This design was run with modified .lib files in place of the original ASAP7 PDK's. Gate delays, capacitances and power were changed (see the excerpt below), so these are not the results of the original ASAP7. The PDK's .lef, .gds and wire RC files are unchanged.

===== src/rtl/fwd_hazard_ctrl.sv =====
// Forwarding and hazard controller: a shift-register scoreboard of in-flight
// destination tags drives per-source forward selects, forwarded operands,
// the load-use stall and the stall-cycle counter.
module fwd_hazard_ctrl #(
  parameter int unsigned DATA_W     = 32,
  parameter int unsigned REG_AW     = 5,
  parameter int unsigned NSRC       = 2,
  parameter int unsigned DEPTH      = 3,
  parameter int unsigned LOAD_STAGE = 2,
  parameter int unsigned CNT_W      = 16
) (
  input  logic                                   CLK,
  input  logic                                   RST,
  input  logic                                   hold,
  input  logic                                   flush,
  input  logic                                   issue_valid,
  input  logic                                   issue_wen,
  input  logic [REG_AW-1:0]                      issue_wsel,
  input  logic                                   issue_load,
  input  logic [NSRC*REG_AW-1:0]                 src_sel,
  input  logic [NSRC*DATA_W-1:0]                 rf_data,
  input  logic [DEPTH*DATA_W-1:0]                stage_data,
  output logic [NSRC*DATA_W-1:0]                 opnd,
  output logic [NSRC*$clog2(DEPTH+1)-1:0]        fwd_sel,
  output logic                                   stall,
  output logic [CNT_W-1:0]                       stall_cnt
);

  localparam int unsigned SEL_W = $clog2(DEPTH + 1);
  // Load data never becomes available beyond the last tracked entry; with
  // DEPTH=1 a load therefore never forwards and stalls until it retires.
  localparam int unsigned LS_EFF = (LOAD_STAGE >= DEPTH) ? DEPTH : LOAD_STAGE;

  typedef struct packed {
    logic              vld;
    logic              wen;
    logic [REG_AW-1:0] wsel;
    logic              load;
  } sb_entry_t;

  sb_entry_t          sb_q [DEPTH];
  sb_entry_t          sb_d [DEPTH];
  logic [CNT_W-1:0]   stall_cnt_q;
  logic [CNT_W-1:0]   stall_cnt_d;

  logic               stall_raw;
  logic               hit;
  logic               unready;
  logic [SEL_W-1:0]   sel;
  logic [REG_AW-1:0]  src;

  // Per-source resolution: the youngest matching entry decides both the
  // forward path and whether the source has to wait for load data.
  always_comb begin
    fwd_sel   = '0;
    opnd      = rf_data;
    stall_raw = 1'b0;
    hit       = 1'b0;
    unready   = 1'b0;
    sel       = '0;
    src       = '0;
    for (int unsigned k = 0; k < NSRC; k++) begin
      src     = src_sel[k*REG_AW +: REG_AW];
      hit     = 1'b0;
      unready = 1'b0;
      sel     = '0;
      for (int unsigned i = 0; i < DEPTH; i++) begin
        if (!hit && sb_q[i].vld && sb_q[i].wen &&
            (sb_q[i].wsel == src) && (src != '0)) begin
          hit     = 1'b1;
          sel     = SEL_W'(i + 1);
          unready = sb_q[i].load && (i < LS_EFF);
          opnd[k*DATA_W +: DATA_W] = stage_data[i*DATA_W +: DATA_W];
        end
      end
      fwd_sel[k*SEL_W +: SEL_W] = sel;
      stall_raw = stall_raw | (hit & unready);
    end
  end

  assign stall     = stall_raw & ~flush;
  assign stall_cnt = stall_cnt_q;

  // Scoreboard advance: freeze on hold, otherwise shift with either the
  // issuing instruction or a bubble (flush / load-use stall) into entry 0.
  always_comb begin
    sb_d        = sb_q;
    stall_cnt_d = stall_cnt_q;
    if (!hold) begin
      for (int unsigned i = DEPTH - 1; i > 0; i--) begin
        sb_d[i] = sb_q[i-1];
      end
      if (flush || stall_raw) begin
        sb_d[0] = '0;
      end else begin
        sb_d[0] = {issue_valid, issue_wen, issue_wsel, issue_load};
      end
      if (!flush && stall_raw && (stall_cnt_q != '1)) begin
        stall_cnt_d = stall_cnt_q + CNT_W'(1);
      end
    end
  end

  // State registers with synchronous reset.
  always_ff @(posedge CLK) begin
    if (RST) begin
      for (int unsigned i = 0; i < DEPTH; i++) begin
        sb_q[i] <= '0;
      end
      stall_cnt_q <= '0;
    end else begin
      sb_q        <= sb_d;
      stall_cnt_q <= stall_cnt_d;
    end
  end

endmodule


===== config.mk =====
export PLATFORM = asap7
export DESIGN_NAME = fwd_hazard_ctrl
export DESIGN_NICKNAME = d
export VERILOG_FILES = /design/src/rtl/fwd_hazard_ctrl.sv
export SDC_FILE = /design/constraint.sdc
export NUM_CORES = 1
export LEC_CHECK = 0
export BUFFER_PORTS_ARGS = -buffer_cell BUFx2_ASAP7_75t_R
export CAP_MARGIN = 30
export CELL_PAD_IN_SITES_DETAIL_PLACEMENT = 1
export CELL_PAD_IN_SITES_GLOBAL_PLACEMENT = 1
export CORE_UTILIZATION = 37
export CORNER = TC
export CTS_CLUSTER_DIAMETER = 8
export CTS_CLUSTER_SIZE = 30
export DETAILED_ROUTE_END_ITERATION = 16
export PLACE_DENSITY = 0.9
export SLEW_MARGIN = 20
export SYNTH_ARGS = -nofsm -noshare
export SYNTH_HDL_FRONTEND = slang
export SYNTH_SLANG_ARGS = --single-unit
export TC_NLDM_LIB_FILES = /design/modified/asap7sc7p5t_AO_RVT_TT_nldm_211120.lib /design/modified/asap7sc7p5t_INVBUF_RVT_TT_nldm_220122.lib /design/modified/asap7sc7p5t_OA_RVT_TT_nldm_211120.lib /design/modified/asap7sc7p5t_SIMPLE_RVT_TT_nldm_211120.lib /design/modified/asap7sc7p5t_SEQ_RVT_TT_nldm_220123.lib

===== constraint.sdc =====
# times in ps, capacitances in fF
create_clock -name CLK -period 530 [get_ports CLK]
set_input_delay 26.5 -clock CLK [delete_from_list [all_inputs] [get_ports CLK]]
set_output_delay 26.5 -clock CLK [all_outputs]
set_load 0.5 [all_outputs]

===== asap7_excerpts/config.mk =====
# Excerpt of asap7/config.mk
# A value set with ?= is a default, which the design's own settings replace.
export DONT_USE_CELLS          = *x1p*_ASAP7* *xp*_ASAP7*
export DONT_USE_CELLS          += SDF* ICG*
export IO_PLACER_H             ?= M4
export IO_PLACER_V             ?= M5
export MIN_ROUTING_LAYER       ?= M2
export MIN_CLK_ROUTING_LAYER   ?= M4
export MAX_ROUTING_LAYER       ?= M7

===== asap7_excerpts/tech.lef =====
# Excerpt of asap7/lef/asap7_tech_1x_201209.lef
LAYER M2
  TYPE ROUTING ;
  DIRECTION HORIZONTAL ;
  WIDTH 0.018 ;
  PITCH 0.045 0.036 ;
END M2
LAYER M3
  TYPE ROUTING ;
  DIRECTION VERTICAL ;
  PITCH 0.036 ;
  WIDTH 0.018 ;
END M3
LAYER M4
  TYPE ROUTING ;
  DIRECTION HORIZONTAL ;
  PITCH 0.048 ;
  WIDTH 0.024 ;
END M4
LAYER M5
  TYPE ROUTING ;
  DIRECTION VERTICAL ;
  PITCH 0.048 ;
  WIDTH 0.024 ;
END M5
LAYER M6
  TYPE ROUTING ;
  DIRECTION HORIZONTAL ;
  PITCH 0.064 ;
  WIDTH 0.032 ;
END M6
LAYER M7
  TYPE ROUTING ;
  DIRECTION VERTICAL ;
  PITCH 0.064 ;
  WIDTH 0.032 ;
  TYPE ROUTING ;
  DIRECTION VERTICAL ;
END M7
# Excerpt of asap7/lef/asap7sc7p5t_28_R_1x_220121a.lef
SITE asap7sc7p5t
  CLASS CORE ;
  SIZE 0.054 BY 0.270 ;
END asap7sc7p5t

===== asap7_excerpts/setRC.tcl =====
# Excerpt of asap7/setRC.tcl
# kohm/um and fF/um, for estimates until the routed wires are extracted.
set_layer_rc -layer M2 -resistance 4.62311E-02 -capacitance 1.84542E-01
set_layer_rc -layer M3 -resistance 3.63251E-02 -capacitance 1.53955E-01
set_layer_rc -layer M4 -resistance 2.03083E-02 -capacitance 1.89434E-01
set_layer_rc -layer M5 -resistance 1.93005E-02 -capacitance 1.71593E-01
set_layer_rc -layer M6 -resistance 1.18619E-02 -capacitance 1.76146E-01
set_layer_rc -layer M7 -resistance 1.25311E-02 -capacitance 1.47030E-01
set_wire_rc -signal -resistance 3.23151E-02 -capacitance 1.73323E-01
set_wire_rc -clock -resistance 5.13971E-02 -capacitance 1.44549E-01

===== asap7_excerpts/modified/cells.lib =====
/* modified .lib: these are not the original PDK's values */
/* Excerpt of the modified library that the flow read. It holds, for a selection of cell families,
   the type with the most instances after synthesis of run 1. It also covers part of the worst setup
   path after layout of run 1. Delay tables are given for some arcs of that path, cut to the rows
   and columns near its slews and loads. Where several tables fit an arc's edges, the slowest sets
   its delay; tables that set no delay on this path are left out. Further tables are examples, with
   their first few index points only. All files have the units and conditions of the first.
   Everything else is left out. */
/* /design/modified/asap7sc7p5t_AO_RVT_TT_nldm_211120.lib (modified) */
library (asap7sc7p5t_AO_RVT_TT_nldm_211120) {
  delay_model : table_lookup;
  capacitive_load_unit (1,ff);
  leakage_power_unit : "1pW";
  time_unit : "1ps";
  voltage_unit : "1V";
  nom_voltage : 0.7;
  lu_table_template (delay_template_7x7_x1) {
    variable_1 : input_net_transition;
    variable_2 : total_output_net_capacitance;
  }
  power_lut_template (power_template_7x7_x1) {
    variable_1 : input_transition_time;
    variable_2 : total_output_net_capacitance;
  }
  cell (AO21x1_ASAP7_75t_R) {
    area : 0.08748;
    leakage_power () {
      value : 215.973;
    }
    pin (Y) {
      direction : output;
      function : "(A1 * A2) + (B)";
      internal_power () {
        related_pin : "B";
        when : "(!A1 * !A2)";
        rise_power (power_template_7x7_x1) {
          index_1 ("5, 10, 20");
          index_2 ("0.72, 1.44, 2.88");
          values ( \
            "0.105115, 0.109331, 0.112783", \
            "0.100788, 0.104766, 0.108345", \
            "0.0965494, 0.0999021, 0.104418" \
          );
        }
      }
    }
    pin (A1) {
      direction : input;
      capacitance : 0.628308;
    }
    pin (A2) {
      direction : input;
      capacitance : 0.644123;
    }
    pin (B) {
      direction : input;
      capacitance : 0.644933;
    }
  }
  cell (AO21x2_ASAP7_75t_R) {
    area : 0.10206;
    pin (Y) {
      direction : output;
      function : "(A1 * A2) + (B)";
      timing () {
        related_pin : "B";
        timing_sense : positive_unate;
        timing_type : combinational;
        when : "(!A1 * A2)";
        cell_fall (delay_template_7x7_x1) {
          index_1 ("5, 10, 20");
          index_2 ("1.44, 2.88");
          values ( \
            "29.4287, 33.4704", \
            "30.8902, 34.9304", \
            "33.8597, 37.9277" \
          );
        }
      }
    }
    pin (A1) {
      direction : input;
      capacitance : 0.628663;
    }
    pin (A2) {
      direction : input;
      capacitance : 0.646134;
    }
    pin (B) {
      direction : input;
      capacitance : 0.646864;
    }
  }
}
/* /design/modified/asap7sc7p5t_INVBUF_RVT_TT_nldm_220122.lib (modified) */
library (asap7sc7p5t_INVBUF_RVT_TT_nldm_211120) {
  lu_table_template (delay_template_7x7_x1) {
    variable_1 : input_net_transition;
    variable_2 : total_output_net_capacitance;
  }
  cell (BUFx2_ASAP7_75t_R) {
    area : 0.0729;
    leakage_power () {
      value : 156.89;
    }
    pin (Y) {
      direction : output;
      function : "A";
      timing () {
        related_pin : "A";
        timing_sense : positive_unate;
        timing_type : combinational;
        cell_fall (delay_template_7x7_x1) {
          index_1 ("5, 10, 20");
          index_2 ("1.44, 2.88");
          values ( \
            "19.3925, 22.5936", \
            "21.162, 24.3859", \
            "25.026, 28.1601" \
          );
        }
      }
    }
    pin (A) {
      direction : input;
      capacitance : 0.780047;
    }
  }
  cell (INVx1_ASAP7_75t_R) {
    area : 0.04374;
    leakage_power () {
      value : 47.0661;
    }
    pin (Y) {
      direction : output;
      function : "!A";
      timing () {
        related_pin : "A";
        timing_sense : negative_unate;
        timing_type : combinational;
        cell_rise (delay_template_7x7_x1) {
          index_1 ("5, 10");
          index_2 ("0.72, 1.44, 2.88");
          values ( \
            "4.62779, 6.59364, 10.4356", \
            "5.82857, 7.78265, 11.5996" \
          );
        }
      }
    }
    pin (A) {
      direction : input;
      capacitance : 0.743914;
    }
  }
}
/* /design/modified/asap7sc7p5t_OA_RVT_TT_nldm_211120.lib (modified) */
library (asap7sc7p5t_OA_RVT_TT_nldm_211120) {
  lu_table_template (delay_template_7x7_x1) {
    variable_1 : input_net_transition;
    variable_2 : total_output_net_capacitance;
  }
  cell (OA211x2_ASAP7_75t_R) {
    area : 0.11664;
    leakage_power () {
      value : 259.851;
    }
    pin (Y) {
      direction : output;
      function : "(A1 * B * C) + (A2 * B * C)";
      timing () {
        related_pin : "A1";
        timing_sense : positive_unate;
        timing_type : combinational;
        cell_rise (delay_template_7x7_x1) {
          index_1 ("5, 10, 20");
          index_2 ("1.44, 2.88, 5.76");
          values ( \
            "23.9653, 27.7792, 34.147", \
            "25.2488, 29.0676, 35.4278", \
            "28.0684, 31.8733, 38.2148" \
          );
        }
      }
    }
    pin (A1) {
      direction : input;
      capacitance : 0.580829;
    }
    pin (A2) {
      direction : input;
      capacitance : 0.615121;
    }
    pin (B) {
      direction : input;
      capacitance : 0.468636;
    }
    pin (C) {
      direction : input;
      capacitance : 0.4813;
    }
  }
}
/* /design/modified/asap7sc7p5t_SIMPLE_RVT_TT_nldm_211120.lib (modified) */
library (asap7sc7p5t_SIMPLE_RVT_TT_nldm_211120) {
  lu_table_template (delay_template_7x7_x1) {
    variable_1 : input_net_transition;
    variable_2 : total_output_net_capacitance;
  }
  power_lut_template (power_template_7x7_x1) {
    variable_1 : input_transition_time;
    variable_2 : total_output_net_capacitance;
  }
  cell (AND2x2_ASAP7_75t_R) {
    area : 0.08748;
    leakage_power () {
      value : 190.228;
    }
    pin (Y) {
      direction : output;
      function : "(A * B)";
      internal_power () {
        related_pin : "B";
        rise_power (power_template_7x7_x1) {
          index_1 ("5, 10, 20");
          index_2 ("1.44, 2.88");
          values ( \
            "0.280155, 0.292838", \
            "0.274744, 0.287288", \
            "0.264997, 0.272277" \
          );
        }
      }
    }
    pin (A) {
      direction : input;
      capacitance : 0.642824;
    }
    pin (B) {
      direction : input;
      capacitance : 0.700008;
    }
  }
  cell (AND4x1_ASAP7_75t_R) {
    area : 0.10206;
    pin (Y) {
      direction : output;
      function : "(A * B * C * D)";
      timing () {
        related_pin : "A";
        timing_sense : positive_unate;
        timing_type : combinational;
        cell_rise (delay_template_7x7_x1) {
          index_1 ("10, 20, 40");
          index_2 ("0.72, 1.44");
          values ( \
            "30.0278, 34.5763", \
            "32.8848, 37.3899", \
            "38.5266, 43.1002" \
          );
        }
      }
    }
    pin (A) {
      direction : input;
      capacitance : 0.790845;
    }
    pin (B) {
      direction : input;
      capacitance : 0.734853;
    }
    pin (C) {
      direction : input;
      capacitance : 0.730574;
    }
    pin (D) {
      direction : input;
      capacitance : 0.755146;
    }
  }
  cell (NAND2x1_ASAP7_75t_R) {
    area : 0.08748;
    leakage_power () {
      value : 107.658;
    }
    pin (Y) {
      direction : output;
      function : "(!A) + (!B)";
      timing () {
        related_pin : "A";
        timing_sense : negative_unate;
        timing_type : combinational;
        cell_rise (delay_template_7x7_x1) {
          index_1 ("5, 10, 20");
          index_2 ("0.72, 1.44, 2.88");
          values ( \
            "9.6507, 12.4074, 17.7842", \
            "11.246, 14.0932, 19.4521", \
            "14.6482, 17.4417, 22.8669" \
          );
        }
      }
    }
    pin (A) {
      direction : input;
      capacitance : 1.49518;
    }
    pin (B) {
      direction : input;
      capacitance : 1.4954;
    }
  }
  cell (NOR2x1_ASAP7_75t_R) {
    area : 0.08748;
    leakage_power () {
      value : 75.4978;
    }
    pin (Y) {
      direction : output;
      function : "(!A * !B)";
    }
    pin (A) {
      direction : input;
      capacitance : 1.3218;
    }
    pin (B) {
      direction : input;
      capacitance : 1.34268;
    }
  }
  cell (NOR2x2_ASAP7_75t_R) {
    area : 0.1458;
    pin (Y) {
      direction : output;
      function : "(!A * !B)";
      timing () {
        related_pin : "B";
        timing_sense : negative_unate;
        timing_type : combinational;
        cell_fall (delay_template_7x7_x1) {
          index_1 ("40, 80");
          index_2 ("23.04, 46.08");
          values ( \
            "65.2435, 109.319", \
            "82.5226, 126.776" \
          );
        }
      }
    }
    pin (A) {
      direction : input;
      capacitance : 2.54864;
    }
    pin (B) {
      direction : input;
      capacitance : 2.7071;
    }
  }
  cell (OR3x1_ASAP7_75t_R) {
    area : 0.08748;
    leakage_power () {
      value : 136.325;
    }
    pin (Y) {
      direction : output;
      function : "(A) + (B) + (C)";
      timing () {
        related_pin : "A";
        timing_sense : positive_unate;
        timing_type : combinational;
        cell_rise (delay_template_7x7_x1) {
          index_1 ("5, 10, 20");
          index_2 ("0.72, 1.44, 2.88");
          values ( \
            "8.64806, 10.6372, 14.4175", \
            "9.73726, 11.7227, 15.5089", \
            "11.606, 13.5962, 17.3866" \
          );
        }
      }
    }
    pin (A) {
      direction : input;
      capacitance : 0.644745;
    }
    pin (B) {
      direction : input;
      capacitance : 0.602838;
    }
    pin (C) {
      direction : input;
      capacitance : 0.603149;
    }
  }
  cell (XNOR2x2_ASAP7_75t_R) {
    area : 0.16038;
    leakage_power () {
      value : 201.056;
    }
    pin (Y) {
      direction : output;
      function : "(A * B) + (!A * !B)";
    }
    pin (A) {
      direction : input;
      capacitance : 1.31308;
    }
    pin (B) {
      direction : input;
      capacitance : 1.26947;
    }
  }
  cell (XOR2x1_ASAP7_75t_R) {
    area : 0.17496;
    pin (Y) {
      direction : output;
      function : "(A * !B) + (!A * B)";
      timing () {
        related_pin : "A";
        timing_sense : positive_unate;
        timing_type : combinational;
        when : "!B";
        cell_rise (delay_template_7x7_x1) {
          index_1 ("40, 80, 160");
          index_2 ("0.72, 1.44");
          values ( \
            "25.4466, 28.3508", \
            "31.4922, 34.3759", \
            "39.555, 42.545" \
          );
        }
      }
    }
    pin (A) {
      direction : input;
      capacitance : 2.05065;
    }
    pin (B) {
      direction : input;
      capacitance : 2.05548;
    }
  }
}
/* /design/modified/asap7sc7p5t_SEQ_RVT_TT_nldm_220123.lib (modified) */
library (asap7sc7p5t_SEQ_RVT_TT_nldm_220123) {
  lu_table_template (delay_template_7x7) {
    variable_1 : input_net_transition;
    variable_2 : total_output_net_capacitance;
  }
  power_lut_template (passive_power_template_7x1) {
    variable_1 : input_transition_time;
  }
  cell (DFFHQNx1_ASAP7_75t_R) {
    area : 0.2916;
    leakage_power () {
      value : 209.061;
    }
    pin (QN) {
      direction : output;
      function : "IQN";
      timing () {
        related_pin : "CLK";
        timing_sense : non_unate;
        timing_type : rising_edge;
        cell_rise (delay_template_7x7) {
          index_1 ("20, 40");
          index_2 ("5.76, 11.52");
          values ( \
            "64.7346, 84.3512", \
            "69.2203, 88.8482" \
          );
        }
      }
    }
    pin (CLK) {
      direction : input;
      capacitance : 0.574431;
      internal_power () {
        when : "(!D * !QN)";
        fall_power (passive_power_template_7x1) {
          index_1 ("5, 10");
          values ( \
            "0.912401, 0.906944" \
          );
        }
      }
    }
    pin (D) {
      direction : input;
      capacitance : 0.676175;
    }
    ff (IQN,IQNN) {
      clocked_on : "CLK";
      next_state : "!D";
    }
  }
}

(results with the modified .lib)
# == Word-level counts from Yosys, hierarchy flattened ==
# Index checks and enable logic that the tools add are counted.
# totals
elab_cells,83
output_inout_bits,85
reg_bits,39
in_bits,182
# classes
bitwise_logic,6
reduce_logical,32
addsub,1
n_mux,25
eq_ne,7
# op_table
operator,count
$mux W32,6
$eq A5 B5 Y1,6
$logic_and A1 B1 Y1,23
$add A16 B1 Y16 const B,1
$ne A16 B16 Y1 const B,1
$mux W1,14
$reduce_bool A5 Y1,2
$mux W2,4
$mux W8,1
$logic_not A1 Y1,5
$and A1 B1 Y1,3
$not A1 Y1,2
$reduce_and A2 Y1,1
$logic_or A1 B1 Y1,1
$or A1 B1 Y1,1

# == Logic depth before layout (Yosys ltp) ==
# Gate-level depths: netlist of run 1.
# depth
word_depth,21
mapped_depth,9
ltp_nobuf,7

# == Worst setup path after synthesis of run 1 ==
# No wires, ideal clock.
# synth_timing
kind,register to output
start,reg sb_q[12] (netlist bit)
end,out opnd[10]
stages_incl_launch_ff,9
t_arrival_ps,337.8
t_required_ps,503.5
path_slack_ps,165.7
path_buffers,1
cell_sequence,DFFHQNx1 XOR2x1 AND4x1 AND4x2 NOR2x2 BUFx6f AO222x2 AND2x2 AO21x2
# synth_via
elab_chain_len,10
elab_cells_between_ends,11
classes_between,1 x eq/ne; 3 x mux; 7 x reduce/logical
# synth_lines
element,line_no,text
start: declaration,41,sb_entry_t sb_q [DEPTH];
start signal: indexed assignment,108,sb_q[i] <= '0;
start signal: assignment,112,sb_q <= sb_d;
$eq A5 B5 Y1 *,69,(sb_q[i].wsel == src) && (src != '0)) begin
$logic_and A1 B1 Y1 *,68,if (!hit && sb_q[i].vld && sb_q[i].wen &&
$logic_and A1 B1 Y1 *,69,
$mux W1,68,
$logic_not A1 Y1,68,
$logic_and A1 B1 Y1 (3 in series),68,
$logic_and A1 B1 Y1,69,
$mux W32 *,68,
end: declaration,23,"output logic [NSRC*DATA_W-1:0] opnd,"
# Every way passes the cells marked *; elsewhere a longest branch is shown, timed or not.

# == Worst setup path in the final report of run 1 ==
# layout_timing
start,reg sb_q[11] (netlist bit)
end,out opnd[9]
# Same word-level chain as after synthesis.

# == The excerpt's cells in the synthesized netlist of run 1 ==
# synth_cells_by_type
cell_type,count,area_um2
AND2x2,76,6.648
AO21x1,72,6.299
BUFx2,40,2.916
DFFHQNx1,39,11.372
INVx1,36,1.575
AO21x2,29,2.960
OA211x2,20,2.333
NAND2x1,18,1.575
XNOR2x2,15,2.406
OR3x1,14,1.225
NOR2x1,9,0.787
AND4x1,8,0.816
XOR2x1,4,0.700
NOR2x2,2,0.292
other types (22),143,19.318
all cells,525,61.221

# == Slew, load and delay along the final worst setup path of run 1 ==
# Loads are pin plus wire capacitance. Wire resistance can move a delay away from a plain table lookup.
# layout_path_start
kind,register to output
launch_clk_at_ps,62.4
# layout_arcs
cell_type,arc,edges,wire_delay_in_ps,in_slew_ps,load_cap_fF,cell_delay_ps
DFFHQNx1,CLK to QN,rise to rise,0.0,26.4,6.19,67.2
XOR2x1,A to Y,rise to rise,1.2,55.1,1.22,29.7
AND4x1,A to Y,rise to rise,0.1,23.0,1.17,36.5
AND4x2,D to Y,rise to rise,0.2,20.2,6.00,55.7
NOR2x2,B to Y,rise to fall,0.6,40.9,28.66,69.2
AO222x2,B1 to Y,fall to fall,15.6,142.8,0.74,77.9
AND2x2,B to Y,fall to fall,0.1,18.0,0.92,24.5
AO21x2,B to Y,fall to fall,0.1,14.3,1.15,31.3
BUFx2,A to Y,fall to fall,0.1,14.2,1.05,21.9
# layout_capture
t_arrival_ps,494.4
t_required_ps,503.5
path_slack_ps,9.1

(results with the modified .lib)
==> results.sh, run 1 <==
export IMPL_vdd_ir_drop_worst_v=0.00148
export IMPL_timing_clock_skew_ps=3.71
export IMPL_post_synth_main_area_contributors="DFFHQNx1_ASAP7_75t_R (19%), AND2x2_ASAP7_75t_R (11%), AO21x1_ASAP7_75t_R (10%)"
export IMPL_grt_usage_pct=12.0
export IMPL_vias_per_cell=7.86
export IMPL_final_hold_violating_endpoints=0
export IMPL_ios=267
export IMPL_drv_slew=0
export IMPL_floorplan_initialDensity_pct=37.7
export IMPL_critical_path_arrival_ps=494
export IMPL_dr_pass1_iters=4
export IMPL_synth_seq_cells=39
export IMPL_cell_count_after_synthesis=525
export IMPL_critPathKind="reg2out"
export IMPL_cp_max_stage_cell="AO222x2_ASAP7_75t_R"
export IMPL_final_net_count=939
export IMPL_hold_path_class="in2reg"
export IMPL_postRouteAntennaNets=0
export IMPL_hold_path_endpoint="stall_cnt[9]$_SDFFE_PP0P_"
export IMPL_synth_main_ff_cell="DFFHQNx1_ASAP7_75t_R"
export IMPL_most_common_cell_in_the_netlist="AND2x2_ASAP7_75t_R"
export IMPL_rsz0062_at_grt="false"
export IMPL_synth_warning_count=1
export IMPL_globalRoute_totalOverflow=0
export IMPL_numCtsBuffers=5
export IMPL_finished_core_util_pct=50.0
export IMPL_accumulated_negative_setup_slack_ps=0
export IMPL_core_area_um2=162
export IMPL_run_status="completed"
export IMPL_cts_tree="built"
export IMPL_critPathLaunchType="flop"
export IMPL_timing_critical_path_slowest_cell_delay_ps=78
export IMPL_synth_area_leader="DFFHQNx1_ASAP7_75t_R"
export IMPL_clock_sink_count=39
export IMPL_hold_path_startpoint="RST"
export IMPL_worst_ep_required_time_ps=503
export IMPL_via_count=6698
export IMPL_endpoint_kind="output pin"
export IMPL_setup_viol=0
export IMPL_area_of_the_mapped_netlist_um2=61.2
export IMPL_placement_cell_area_um2=80.2
export IMPL_finalWorstPathRequiredPeriod_ps=521
export IMPL_synth_async_reset_ratio_pct=0
export IMPL_pre_cts_ws_ps=70.6
export IMPL_synth_top_cell_area_share_pct=18.6
export IMPL_cts_htree_levels=2
export IMPL_power_per_cell_area_mw_per_mm2=4200
export IMPL_relSlewSlack_pct=31.6
export IMPL_worstRegToRegCells=7
export IMPL_routabilityCongestion=0.622
export IMPL_max_cap_viol_count=0
export IMPL_die_area_um2=221
export IMPL_dieWidth_um=14.9
export IMPL_clk_latency_ps=63
export IMPL_critical_path_peak_fanout=34
export IMPL_antennaDiodeCount=0
export IMPL_clock_fmax_mhz=1920
export IMPL_grt_max_degree=42
export IMPL_clock_path_buffers=2
export IMPL_iter_0_drt_violations=186
export IMPL_synth_fp_nets=707
export IMPL_post_cts_repair_setup_buffers=0
export IMPL_grt_pass1_wl_mm=3.47
export IMPL_fin_crit_sh_pct=98.3
export IMPL_synthDistinctLibCells=36
export IMPL_power_mw=0.341
export IMPL_path_clk_slew_ps=27
export IMPL_critical_path_n_buffers_inverters=1
export IMPL_whs_path_depth=2
export IMPL_syn_area_per_cell_um2=0.117
export IMPL_drive_gt1_share_pct=63.2
export IMPL_grt_pass1_vias=6394
export IMPL_synth_seq_area_share_pct=18.6
export IMPL_category_of_cells_accounting_for_the_largest_share_of_critical_path_delay="simple AND/OR/NAND/NOR gates"
export IMPL_buffer_type_at_the_clock_tree_root="BUFx4_ASAP7_75t_R"
export IMPL_hold_bufs_inserted_after_cts=0
export IMPL_reg2reg_from="sb_q[11]$_SDFFE_PP0N_"
export IMPL_worst_r2r_end="stall_cnt[0]$_SDFFE_PP0P_"
export IMPL_core_rowCount=47
export IMPL_worst_slew_pin_slew_ps=219
export IMPL_power_leakage_nw=89.6
export IMPL_drc=0
export IMPL_final_setup_worst_slack_ps=9.10
export IMPL_cts_resized_gates=1
export IMPL_area_overhead_of_the_layout_relative_to_synthesis_pct=32.5
export IMPL_crit_chain="XOR2x1 > AND4x1 > AND4x2 > NOR2x2 > AO222x2 > AND2x2 > AO21x2 > BUFx2"
export IMPL_numPortBuffers=266
export IMPL_ff2ff_setup_slack_ps=137
export IMPL_routedWlPerCell_um=2.68
export IMPL_drt_total_wl_mm=2.29
export IMPL_die_height_um=14.9
export IMPL_post_synth_most_frequent_cells="AND2x2_ASAP7_75t_R (76), AO21x1_ASAP7_75t_R (72), AO32x1_ASAP7_75t_R (40), BUFx2_ASAP7_75t_R (40), DFFHQNx1_ASAP7_75t_R (39)"
export IMPL_post_dp_hpwl_mm=1.84
export IMPL_fin_area_um2=81.1
==> cell families after synthesis <==
logic type	synth area share [%]
AOI/OAI and AO/OA	40.8
and+or+nand+nor	24.4
buffers and inverters	8.34
xor gates and xnor gates	7.95
DFF	18.6
==> cells in the final DEF (no fill, tap or decap) <==
master	count
BUFx4_ASAP7_75t_R	5
NOR2x2_ASAP7_75t_R	2
XOR2x1_ASAP7_75t_R	4
XOR2x2_ASAP7_75t_R	11
AOI22x1_ASAP7_75t_R	1
AO32x1_ASAP7_75t_R	40
BUFx8_ASAP7_75t_R	2
AND4x2_ASAP7_75t_R	1
XNOR2x2_ASAP7_75t_R	15
AOI211x1_ASAP7_75t_R	7
BUFx3_ASAP7_75t_R	4
OAI22x1_ASAP7_75t_R	1
AO222x2_ASAP7_75t_R	32
OR3x1_ASAP7_75t_R	14
AND5x1_ASAP7_75t_R	1
AND2x2_ASAP7_75t_R	75
BUFx2_ASAP7_75t_R	266
AO21x1_ASAP7_75t_R	72
INVx1_ASAP7_75t_R	37
OR5x2_ASAP7_75t_R	1
AO21x2_ASAP7_75t_R	29
AND2x4_ASAP7_75t_R	2
AND3x1_ASAP7_75t_R	1
NOR3x2_ASAP7_75t_R	1
DFFHQNx1_ASAP7_75t_R	39
NOR2x1_ASAP7_75t_R	9
NAND2x1_ASAP7_75t_R	18
OAI21x1_ASAP7_75t_R	7
OR4x1_ASAP7_75t_R	10
OA211x2_ASAP7_75t_R	20
AND4x1_ASAP7_75t_R	8
OA21x2_ASAP7_75t_R	3
NAND3x1_ASAP7_75t_R	1
NOR3x1_ASAP7_75t_R	1
OR5x1_ASAP7_75t_R	4
OR2x2_ASAP7_75t_R	10
AOI21x1_ASAP7_75t_R	4
==> sequential cells by signal, summed over array words and instances, names as in the netlist <==
register,flops
sb_q,23
stall_cnt,16
==> layout make-up <==
| cell class | instances | area (um2) |
|---|---|---|
| sequential | 39 | 11.4 |
| fill | 1256 | 81.3 |
| clock inverter | 1 | 0.0437 |
| inverter | 36 | 1.57 |
| timing repair buffer | 270 | 19.7 |
| clock buffer | 7 | 0.860 |
| multi-input combinational | 405 | 44.8 |
| tap | 94 | 2.74 |
==> power by group <==
part           switching (mW)  leakage [nW]  internal (mW)  total, mW
registers             0.00468          7.88          0.142      0.147
logic                  0.0338          80.5         0.0774      0.111
clock network          0.0332          1.26         0.0495     0.0827
total                  0.0717          89.6          0.269      0.341
==> layer usage <==
metal / global-route usage [%] / vias up / wire length (um)
M7: 0 / - / 0
M6: 0 / 0 / 0
M5: 4.57 / 0 / 140
M4: 3.95 / 144 / 327
M3: 22.6 / 604 / 1000
M2: 27.6 / 3504 / 816
M1: - / 2446 / -
==> worst register-to-register path, stage by stage (launching register included) <==
cell	delay, ps
DFFHQNx1_ASAP7_75t_R	66
XOR2x2_ASAP7_75t_R	41
AND4x1_ASAP7_75t_R	47
AND2x4_ASAP7_75t_R	53
AOI22x1_ASAP7_75t_R	32
OAI22x1_ASAP7_75t_R	74
XNOR2x2_ASAP7_75t_R	46
AND2x2_ASAP7_75t_R	22
==> stage by stage <==
stage	hold WS [ps]	cells
after detailed placement	55.5	844
after CTS	2.90	852
after floorplan	51.3	525
after global routing	2.38	852
final	2.92	852
after global placement	53.4	844
==> how the worst max path moves through the flow <==
stage / start / endpoint / slack (ps) / cells past startpoint
finish: sb_q[11]$_SDFFE_PP0N_ / opnd[9] / 9 / 8
global route: sb_q[11]$_SDFFE_PP0N_ / opnd[1] / 0.7 / 8
CTS: sb_q[11]$_SDFFE_PP0N_ / opnd[9] / 18 / 8
detailed placement: sb_q[11]$_SDFFE_PP0N_ / opnd[9] / 71 / 7
global placement: sb_q[12]$_SDFFE_PP0N_ / opnd[2] / 75 / 7
floorplan: sb_q[12]$_SDFFE_PP0N_ / opnd[10] / 166 / 8
Note: power is estimated with default switching activity, not from simulation.
==> run 2: changes to the inputs <==
Clock period 530 ps to 630 ps, I/O delays scaled along.
(results with the modified .lib)
==> run 2 against run 1 <==
Non-clock buffer count fell by 1. Sequential power down 16%. First-iteration DRC count increased by 22%. Die area unchanged. Utilization down 0.063 points. Critical path depth decreased by 1.
==> results.sh, run 2 (synthesis results as in run 1) <==
export IMPL_postRouteAntennaNets=0
export IMPL_endpoint_kind="output pin"
export IMPL_antennaDiodeCount=0
export IMPL_finalWorstPathRequiredPeriod_ps=545
export IMPL_final_cell_mix="BUFx2_ASAP7_75t_R (266), AND2x2_ASAP7_75t_R (76), AO21x1_ASAP7_75t_R (72), AO32x1_ASAP7_75t_R (40), DFFHQNx1_ASAP7_75t_R (39)"
export IMPL_largest_register_ffs=23
export IMPL_cts_resized_gates=0
export IMPL_dieWidth_um=14.9
export IMPL_detailroute_wirelength_m4_um=326
export IMPL_vdd_ir_drop_worst_v=0.00144
export IMPL_path_clk_slew_ps=29
export IMPL_category_of_cells_accounting_for_the_largest_share_of_critical_path_delay="simple AND/OR/NAND/NOR gates"
export IMPL_whs_path_depth=2
export IMPL_buffer_type_at_the_clock_tree_root="BUFx4_ASAP7_75t_R"
export IMPL_clock_sink_count=39
export IMPL_core_rowCount=47
export IMPL_relSlewSlack_pct=31.6
export IMPL_final_hold_violating_endpoints=0
export IMPL_worstRegToRegCells=7
export IMPL_drt_m2_wl_um=834
export IMPL_hold_bufs_inserted_after_cts=0
export IMPL_fin_area_um2=81.0
export IMPL_globalRoute_totalOverflow=0
export IMPL_post_dp_hpwl_mm=1.82
export IMPL_hold_path_class="in2reg"
export IMPL_grt_max_degree=42
export IMPL_cts_htree_levels=2
export IMPL_hold_path_startpoint="RST"
export IMPL_ff2ff_setup_slack_ps=194
export IMPL_max_cap_viol_count=0
export IMPL_cts_tree="built"
export IMPL_ios=267
export IMPL_cp_max_stage_cell="AND2x2_ASAP7_75t_R"
export IMPL_crit_chain="XOR2x1 > AND4x1 > AND4x2 > NOR2x2 > AND2x2 > AO21x2 > BUFx2"
export IMPL_via_count=6723
export IMPL_worst_ep_required_time_ps=599
export IMPL_routabilityCongestion=0.624
export IMPL_clock_fmax_mhz=1840
export IMPL_fin_crit_sh_pct=86.5
export IMPL_power_net_switching_mw=0.0618
export IMPL_critPathKind="reg2out"
export IMPL_reg2reg_from="sb_q[20]$_SDFFE_PP0N_"
export IMPL_area_overhead_of_the_layout_relative_to_synthesis_pct=32.4
export IMPL_critical_path_peak_fanout=34
export IMPL_placement_cell_area_um2=80.1
export IMPL_numPortBuffers=266
export IMPL_grt_usage_pct=12.0
export IMPL_drt_total_wl_mm=2.30
export IMPL_power_leakage_nw=89.3
export IMPL_final_net_count=938
export IMPL_netSwitchingFraction_pct=21.3
export IMPL_drc=0
export IMPL_cell_internal_power_dissipation_mw=0.229
export IMPL_final_setup_worst_slack_ps=85.2
export IMPL_power_per_cell_area_mw_per_mm2=3590
export IMPL_setup_viol=0
export IMPL_timing_clock_skew_ps=4.28
export IMPL_rsz0062_at_grt="false"
export IMPL_core_area_um2=162
export IMPL_drv_slew=0
export IMPL_accumulated_negative_setup_slack_ps=0
export IMPL_grt_pass1_vias=6335
export IMPL_run_status="completed"
export IMPL_seq_power_share_pct=42.5
export IMPL_critPathLaunchType="flop"
export IMPL_pre_cts_ws_ps=160
export IMPL_power_share_clock_pct=25.4
export IMPL_floorplan_initialDensity_pct=37.7
export IMPL_detailroute_wirelength_m3_mm=1.01
export IMPL_n_fill_cell=1229
export IMPL_routedWlPerCell_um=2.70
export IMPL_timing_critical_path_slowest_cell_delay_ps=96
export IMPL_post_cts_repair_setup_buffers=0
export IMPL_grt_pass1_wl_mm=3.47
export IMPL_die_area_um2=221
export IMPL_vias_per_cell=7.90
export IMPL_critical_path_arrival_ps=513
export IMPL_critical_path_n_buffers_inverters=1
export IMPL_clk_latency_ps=64
export IMPL_max_flop_register="sb_q"
export IMPL_route_top_layer_used="M5"
export IMPL_numCtsBuffers=5
export IMPL_die_height_um=14.9
export IMPL_worst_slew_pin_slew_ps=219
export IMPL_worst_r2r_end="sb_q[19]$_SDFFE_PP0N_"
export IMPL_dr_pass1_iters=4
export IMPL_iter_0_drt_violations=226
export IMPL_clock_path_buffers=2
export IMPL_final_common_cell="BUFx2_ASAP7_75t_R"
export IMPL_drive_gt1_share_pct=63.3
export IMPL_combinationalPowerShare_pct=32.2
export IMPL_hold_path_endpoint="stall_cnt[15]$_SDFFE_PP0P_"
[run 2: changes by cell type in the layout (fill, tap and decap cells not counted), sizes merged]
cell | previous run | this run
INV | 37 | 36
[run 2: per-layer routing]
layer / vias up / track usage (%)
M1: 2444 / -
M2: 3496 / 27.8
M3: 655 / 22.5
M4: 128 / 3.83
M5: 0 / 4.27
M6: 0 / 0
M7: - / 0
[run 2: layout make-up]
cell class,count,area [um2],area share [%]
Multi-Input combinational cell,405,44.7,55.2
Timing Repair Buffer,269,19.7,24.3
Sequential cell,39,11.4,14.0
Tap cell,94,2.74,3.38
Inverter,36,1.57,1.94
Clock buffer,8,0.948,1.17
[run 2: worst max path at each step]
stage | startpoint | endpoint | slack, ps | depth (start not counted)
6_report | sb_q[12]$_SDFFE_PP0N_ | opnd[2] | 85 | 7
5_1_grt | sb_q[12]$_SDFFE_PP0N_ | opnd[2] | 75 | 7
4_1_cts | sb_q[12]$_SDFFE_PP0N_ | opnd[2] | 90 | 7
3_5_place_dp | sb_q[12]$_SDFFE_PP0N_ | opnd[2] | 160 | 7
3_3_place_gp | sb_q[12]$_SDFFE_PP0N_ | opnd[2] | 170 | 7
2_1_floorplan | sb_q[12]$_SDFFE_PP0N_ | opnd[10] | 261 | 8
[run 2: power by group through the flow]
stage	Clock, mW	Combinational (mW)	Sequential (mW)
6_report	0.0738	0.0935	0.123
2_1_floorplan	0	0.0456	0.128
3_5_place_dp	0	0.0932	0.128
5_1_grt	0.0764	0.0962	0.124
3_3_place_gp	0	0.0921	0.128
4_1_cts	0.0742	0.0934	0.123
[run 2: worst reg2reg max path: stages (launching register included)]
cell                  delay, ps
DFFHQNx1_ASAP7_75t_R         68
XNOR2x2_ASAP7_75t_R          44
OR4x1_ASAP7_75t_R            34
OR3x1_ASAP7_75t_R            79
AOI22x1_ASAP7_75t_R          58
OA21x2_ASAP7_75t_R           67
AO32x1_ASAP7_75t_R           52
AND2x2_ASAP7_75t_R           26
[run 2: per-stage QoR]
stage / total power [mW] / hold WS (ps) / util [%] / std cells
2_1_floorplan: 0.174 / 51.3 / - / 525
3_3_place_gp: 0.220 / 53.3 / 49.3 / 843
3_5_place_dp: 0.222 / 55.6 / 49.3 / 843
4_1_cts: 0.291 / 5.80 / 49.9 / 851
5_1_grt: 0.296 / 5.39 / 49.9 / 851
6_report: 0.291 / 5.67 / 49.9 / 851
